## src/rtl/dct_stage2_transpose_buf.sv

```systemverilog
// N x N ping-pong transpose buffer: rows in, columns out, valid/ready on both sides.
// Optional synchronous flush port enabled by defining DCT_TBUF_FLUSH_EN.
module dct_stage2_transpose_buf #(
  parameter int SIZE = 12,
  parameter int N    = 8
) (
  input  logic                       clk,
  input  logic                       rst,
`ifdef DCT_TBUF_FLUSH_EN
  input  logic                       flush,
`endif
  input  logic                       wr_en,
  output logic                       in_ready,
  input  logic signed [SIZE-1:0]     data_in  [N],
  output logic                       out_valid,
  input  logic                       out_ready,
  output logic signed [SIZE-1:0]     data_out [N],
  output logic [$clog2(N)-1:0]       out_col,
  output logic                       out_last
);

  localparam int             CW   = $clog2(N);
  localparam logic [CW-1:0]  LAST = CW'(N - 1);

  typedef enum logic [1:0] {
    EMPTY    = 2'd0,
    FILLING  = 2'd1,
    FULL     = 2'd2,
    DRAINING = 2'd3
  } bank_state_e;

  bank_state_e              state_q [2];
  bank_state_e              state_d [2];
  logic                     wr_bank_q, wr_bank_d;
  logic                     rd_bank_q, rd_bank_d;
  logic [CW-1:0]            wr_row_q, wr_row_d;
  logic [CW-1:0]            rd_col_q, rd_col_d;
  logic                     out_valid_q, out_valid_d;
  logic signed [SIZE-1:0]   mem_q [2][N][N];

  logic flush_w;
  logic accept;
  logic transfer;

`ifdef DCT_TBUF_FLUSH_EN
  assign flush_w = flush;
`else
  assign flush_w = 1'b0;
`endif

  assign in_ready = (state_q[wr_bank_q] == EMPTY) || (state_q[wr_bank_q] == FILLING);
  assign accept   = wr_en && in_ready && !flush_w;
  assign transfer = out_valid_q && out_ready && !flush_w;

  assign out_valid = out_valid_q;
  assign out_col   = rd_col_q;
  assign out_last  = out_valid_q && (rd_col_q == LAST);

  always_comb begin
    for (int r = 0; r < N; r++) begin
      data_out[r] = mem_q[rd_bank_q][r][rd_col_q];
    end
  end

  // Write effects are applied first so a bank completing this cycle can launch
  // its first column on the same edge, giving one-cycle latency and no gaps.
  always_comb begin
    state_d     = state_q;
    wr_bank_d   = wr_bank_q;
    rd_bank_d   = rd_bank_q;
    wr_row_d    = wr_row_q;
    rd_col_d    = rd_col_q;
    out_valid_d = out_valid_q;

    if (accept) begin
      if (state_d[wr_bank_q] == EMPTY) begin
        state_d[wr_bank_q] = FILLING;
      end
      if (wr_row_q == LAST) begin
        state_d[wr_bank_q] = FULL;
        wr_row_d           = '0;
        wr_bank_d          = ~wr_bank_q;
      end else begin
        wr_row_d = wr_row_q + 1'b1;
      end
    end

    if (transfer) begin
      if (rd_col_q == LAST) begin
        state_d[rd_bank_q] = EMPTY;
        rd_col_d           = '0;
        rd_bank_d          = ~rd_bank_q;
        out_valid_d        = 1'b0;
      end else begin
        rd_col_d = rd_col_q + 1'b1;
      end
    end

    if (!out_valid_d && (state_d[rd_bank_d] == FULL)) begin
      state_d[rd_bank_d] = DRAINING;
      out_valid_d        = 1'b1;
    end

    if (flush_w) begin
      state_d[0]  = EMPTY;
      state_d[1]  = EMPTY;
      wr_bank_d   = 1'b0;
      rd_bank_d   = 1'b0;
      wr_row_d    = '0;
      rd_col_d    = '0;
      out_valid_d = 1'b0;
    end
  end

  always_ff @(posedge clk or negedge rst) begin
    if (!rst) begin
      state_q[0]  <= EMPTY;
      state_q[1]  <= EMPTY;
      wr_bank_q   <= 1'b0;
      rd_bank_q   <= 1'b0;
      wr_row_q    <= '0;
      rd_col_q    <= '0;
      out_valid_q <= 1'b0;
    end else begin
      state_q[0]  <= state_d[0];
      state_q[1]  <= state_d[1];
      wr_bank_q   <= wr_bank_d;
      rd_bank_q   <= rd_bank_d;
      wr_row_q    <= wr_row_d;
      rd_col_q    <= rd_col_d;
      out_valid_q <= out_valid_d;
    end
  end

  // Storage survives a flush; only reset clears it.
  always_ff @(posedge clk or negedge rst) begin
    if (!rst) begin
      for (int b = 0; b < 2; b++) begin
        for (int r = 0; r < N; r++) begin
          for (int c = 0; c < N; c++) begin
            mem_q[b][r][c] <= '0;
          end
        end
      end
    end else if (accept) begin
      for (int c = 0; c < N; c++) begin
        mem_q[wr_bank_q][wr_row_q][c] <= data_in[c];
      end
    end
  end

endmodule

```

## config.mk

```make
export PLATFORM = ihp-sg13g2
export DESIGN_NAME = dct_stage2_transpose_buf
export DESIGN_NICKNAME = d
export VERILOG_FILES = /design/src/rtl/dct_stage2_transpose_buf.sv
export SDC_FILE = /design/constraint.sdc
export NUM_CORES = 2
export LEC_CHECK = 0
export BUFFER_PORTS_ARGS = -buffer_cell sg13g2_buf_2
export CAP_MARGIN = 20
export CORE_ASPECT_RATIO = 0.5
export CORE_MARGIN = 24
export CORE_UTILIZATION = 45
export CTS_CLUSTER_DIAMETER = 40
export CTS_CLUSTER_SIZE = 4
export DETAILED_ROUTE_END_ITERATION = 8
export GPL_TIMING_DRIVEN = 0
export HOLD_SLACK_MARGIN = 0.12
export PLACE_DENSITY = 0.66
export SYNTH_ARGS = -nofsm -noshare
export SYNTH_HDL_FRONTEND = slang
export SYNTH_SLANG_ARGS = --single-unit
```

## constraint.sdc

```tcl
create_clock -name clk -period 1.3 [get_ports clk]
set_input_delay 0.26 -clock clk [delete_from_list [all_inputs] [get_ports clk]]
set_output_delay 0.26 -clock clk [all_outputs]
set_load 0.05 [all_outputs]
```

[Word level (Yosys, flattened, before mapping)]
Cells that the tools add are included.
Storage, ports and cells
  register bits after elaboration: 1549
  bits of input ports: 100
Cells by class
  add/sub/neg operators: 2
  magnitude comparators: 9
  equal/unequal tests: 4
  multiplexer cells: 93
  bitwise operators: 16
  reduce and logical (&&, ||, !) cells: 12
Operator list (count)
  bitwise mux 1536 bit: 8
  two-way mux 768 bit: 11
  demux 768 bit (select 1 bit): 8
  demux 96 bit (select 3 bit): 8
  binary-select mux 12 bit (select 3 bit): 8
  two-way mux 12 bit: 17
  two-way mux 96 bit: 1
  two-way mux 84 bit: 1
  two-way mux 72 bit: 1
  two-way mux 60 bit: 1
  two-way mux 48 bit: 1
  two-way mux 36 bit: 1
  two-way mux 4 bit: 7
  two-way mux 24 bit: 1
  two-way mux 2 bit: 9
  greater-or-equal comparator 4 bit, second input constant: 2
  logical AND 1 bit: 8
  NOT 3 -> 4 bit: 2
  adder 3 x 1 -> 3 bit, second input constant: 2
  demux 2 bit (select 1 bit): 3
  == test 3 bit, second input constant: 2
  greater-or-equal comparator 2 bit, second input constant: 3
  less-than comparator 2 x 1 -> 1 bit, second input constant: 3
  two-way mux 3 bit: 2
  other kinds (16): 26

[Longest topological paths before layout]
  word-level depth: 21
  depth in mapped cells: 9

[Least setup slack after synthesis]
Ideal clock, no wire load.
  path kind: flip-flop to output port
  start: register rd_col_q[1] (netlist: out_col[1])
  end: output port data_out[24] (netlist bit)
  arrival time: 1.607 ns
  setup slack: -0.567 ns
  stages on the path, launching flop included: 9
  path buffers: 4
  cells stage by stage: dfrbpq_1 -> buf_4 -> nor2b_1 -> buf_8 -> buf_8 -> buf_4 -> a221oi_1 -> or2_1 -> a221oi_1
RTL lines
  from (decl): RTL line 37  | logic [CW-1:0] rd_col_q, rd_col_d;
  from (signal assigned): RTL line 130  | rd_col_q <= rd_col_d;
  to (decl): RTL line 17  | output logic signed [SIZE-1:0] data_out [N],

==> flow_summary.yaml <==
placed_design:
  io_buffers: 105
  place_ws_ps: -1950
  dpl.hpwl_um: 298000
  place.gp.congestion: 0.566
timing:
  fmax_ghz: 0.391
  finalMaxSlewViolations: 0
  rsz0062_at_grt: "true"
  setup_viol: 2514
  post-route-period-util_pct: 197
  drv_fanout: 1
  hold_viol: 0
  tns_ps: -839720
  layout_min_cycle_time_ps: 2560
  relSlewSlack_pct: 74.3
  fin_ws_ps: -1260
  skew_ps: 19.6
  worstMarginPinSlew_ps: 645
setup_path:
  r2r_slack_ps: -950
  r2r-end: "mem_q[123]$_DFFE_PN0P_"
  critPathMaxFanout: 8
  startpoint_type: "register"
  worstPathArrival_ps: 2300
  endpoint: "data_out[21]"
  crit_required_ps: 1040
  end_kind: "output pin"
  rr_worst_depth: 17
  startpoint: "rd_bank_q$_DFF_PN0_"
  path_class: "reg -> out"
  r2r-start: "wr_bank_q$_DFFE_PN0P_"
routing:
  wl_metal2_um: 179000
  ant_nets: 0
  dr.pass1.iters: 5
  vias: 50316
  wl_per_cell_um: 58.0
  metal3_length_um: 177000
  drc: 0
  drt_iter0_drc: 3862
  routed_wirelength_um: 383000
  vias_per_cell: 7.62
  metal4_length_um: 20000
  routed.top_layer: "Metal5"
clock_tree:
  ctsLongestPathBuffers: 4
  clk_latency_ps: 460
  cts.reportedPaths.clkPinSlew_ps: 20
  numCtsBuffers: 474
  root_buffer: "buf_16"
  cts.sinks: 1549
  cts_tree: "done"
  h-tree-depth: 6
global_route:
  grt_start_max_net_pins: 17
  antenna_found_initial: 1
  gr-total-overflow: 0
  grt_usage_pct: 13.3
  grt_pass1_wl_um: 516000
  grt_pass1_vias: 52596
final_layout:
  final_common_cell: "mux2_1"
  finalNetCount: 6646
  post-route-util_pct: 59.3
  final_layout_size_suffix_gt1_share_pct: 21.3
  layout_common_cells: "1,907 x mux2_1, 1,543 x dfrbpq_1, 850 x buf_1"
  area_growth_pct: 30.8
  nFillCells: 12722
pwr:
  switching_share_pct: 26.4
  leakage_uw: 9.52
  power_uw: 262000
  clkPwrFrac_pct: 29.3
  cellPowerDensity_nw_per_um2: 1500
  p_comb_share_pct: 31.8
  intPower_uw: 193000
  ir_drop_mv: 31.0
  switching_power_uw: 69200
  p_seq_share_pct: 38.9
die:
  io_pins: 202
  die_area_um2: 353000
  taps: 0
  core_area_um2: 293000
  fp.dieH_um: 432
  rows: 101
  start_util_pct: 45.3
  chipWidth_um: 817
synthesis:
  synth_fp_nets: 4976
  syn_inst: 4876
  yosys.cell_types.count: 30
  netlist_area_um2: 133000
  synth_seq_cells: 1549
  yosysSeqAreaShare_pct: 57.1
  synth.avg_cell_area_um2: 27.3
  ys_warn_count: 1
  synth-main-ff-cell: "dfrbpq_1"
job:
  max_cap_viol_count: 0
status:
  failed_checks: "max-fanout violations, negative setup slack"
  status: "finished with violations"
min_path:
  min_path_cells: 2
  hp-class: "in -> reg"
## synthesized netlist by cell type, types with 2 or more instances
master	count	area [um^2]
a221oi_1	291	4220
buf_2	59	535
nor3_1	3	27.2
buf_4	106	1540
o21ai_1	4	36.3
mux2_1	1921	34900
buf_16	12	544
nor3_2	2	32.7
inv_1	106	577
a21o_1	2	25.4
nand2b_1	3	27.2
buf_8	143	3370
nand2_1	14	102
xor2_1	2	29.0
nor4_1	5	54.4
xnor2_1	4	58.1
dfrbpq_1	1549	75900
nand3_1	3	27.2
buf_1	233	1690
and3_1	2	25.4
or2_1	96	871
and2_1	7	63.5
nor2_1	9	65.3
nor2b_1	99	898
a21oi_1	5	45.4
mux4_1	192	7320
## routing by layer
| layer | track usage [%] | up-vias |
|---|---|---|
| Metal2 | 29.2 | 25358 |
| Metal1 | - | 22909 |
| Metal4 | 1.14 | 136 |
| Metal5 | 0.873 | - |
| Metal3 | 22.5 | 1913 |
## how the worst min path moves through the flow
stage                                        from                 endpoint  slack (ps)
after CTS                              data_in[0]   mem_q[768]$_DFFE_PN0P_         130
after global routing                   data_in[0]  mem_q[1344]$_DFFE_PN0P_         140
after global placement      mem_q[88]$_DFFE_PN0P_    mem_q[88]$_DFFE_PN0P_         310
after detailed placement  mem_q[1208]$_DFFE_PN0P_  mem_q[1208]$_DFFE_PN0P_         310
final                                  data_in[0]  mem_q[1344]$_DFFE_PN0P_         270
after floorplan              state_q[3]$_DFF_PN0_     state_q[3]$_DFF_PN0_         290
## kinds of logic (layout without fill, tap and decap cells)
family / after synthesis / in the layout / share of synthesized area (%)
mux: 2113 / 2113 / 31.7
other cells: 0 / 2 / 0
buf+inv: 659 / 2381 / 6.21
xor+xnor: 6 / 6 / 0.0655
simple gates: 247 / 247 / 1.69
flops: 1549 / 1549 / 57.1
compound gates: 302 / 302 / 3.26
## registers in the layout, indices dropped and copies added, names as in the netlist
signal     flops
mem_q       1536
state_q        4
out_col        3
wr_row_q       3
out_valid      1
rd_bank_q      1
wr_bank_q      1
## metrics by stage
stage	cells	instance area [um^2]	hold WS (ps)
5_1_grt	6598	174000	139
3_3_place_gp	4981	134000	308
2_1_floorplan	4876	133000	292
4_1_cts	6525	171000	127
6_report	6600	174000	271
3_5_place_dp	5670	139000	309
## critical path, stage by stage (launching register included)
cell	delay, ps
dfrbpq_2	200
buf_8	110
buf_16	90
buf_1	140
buf_8	110
buf_4	130
mux2_1	170
a221oi_1	120
buf_4	140
or2_1	110
a221oi_1	290
buf_2	240
## power by group through the flow
stage / combinational (uW) / clock (uW) / sequential, uW
after global routing: 86000 / 78300 / 103000
after detailed placement: 68200 / 0 / 102000
after CTS: 78500 / 76000 / 101000
after global placement: 65000 / 0 / 104000
after floorplan: 44300 / 0 / 98900
final: 83300 / 76600 / 102000
## cell type report
type / instances / area [um^2] / area share, %
antenna: 2 / 10.9 / 0.00626
buffer: 541 / 8930 / 5.13
clock buffer: 509 / 22800 / 13.1
clock inverter: 19 / 111 / 0.0636
inverter: 106 / 769 / 0.442
multi-input combinational: 2668 / 48900 / 28.1
sequential: 1549 / 75900 / 43.6
timing repair buffer: 1206 / 16500 / 9.48
## repair_timing
action | in CTS | in global routing
endpoints found under the setup margin | 2331 | 2416
endpoints found under the hold margin | 505 | 0
pin swaps | 213 | 144
setup buffers | 235 | 84
gates resized for setup | 693 | 272
hold buffers | 97 | 0
Power figures use the tool's default switching activity.
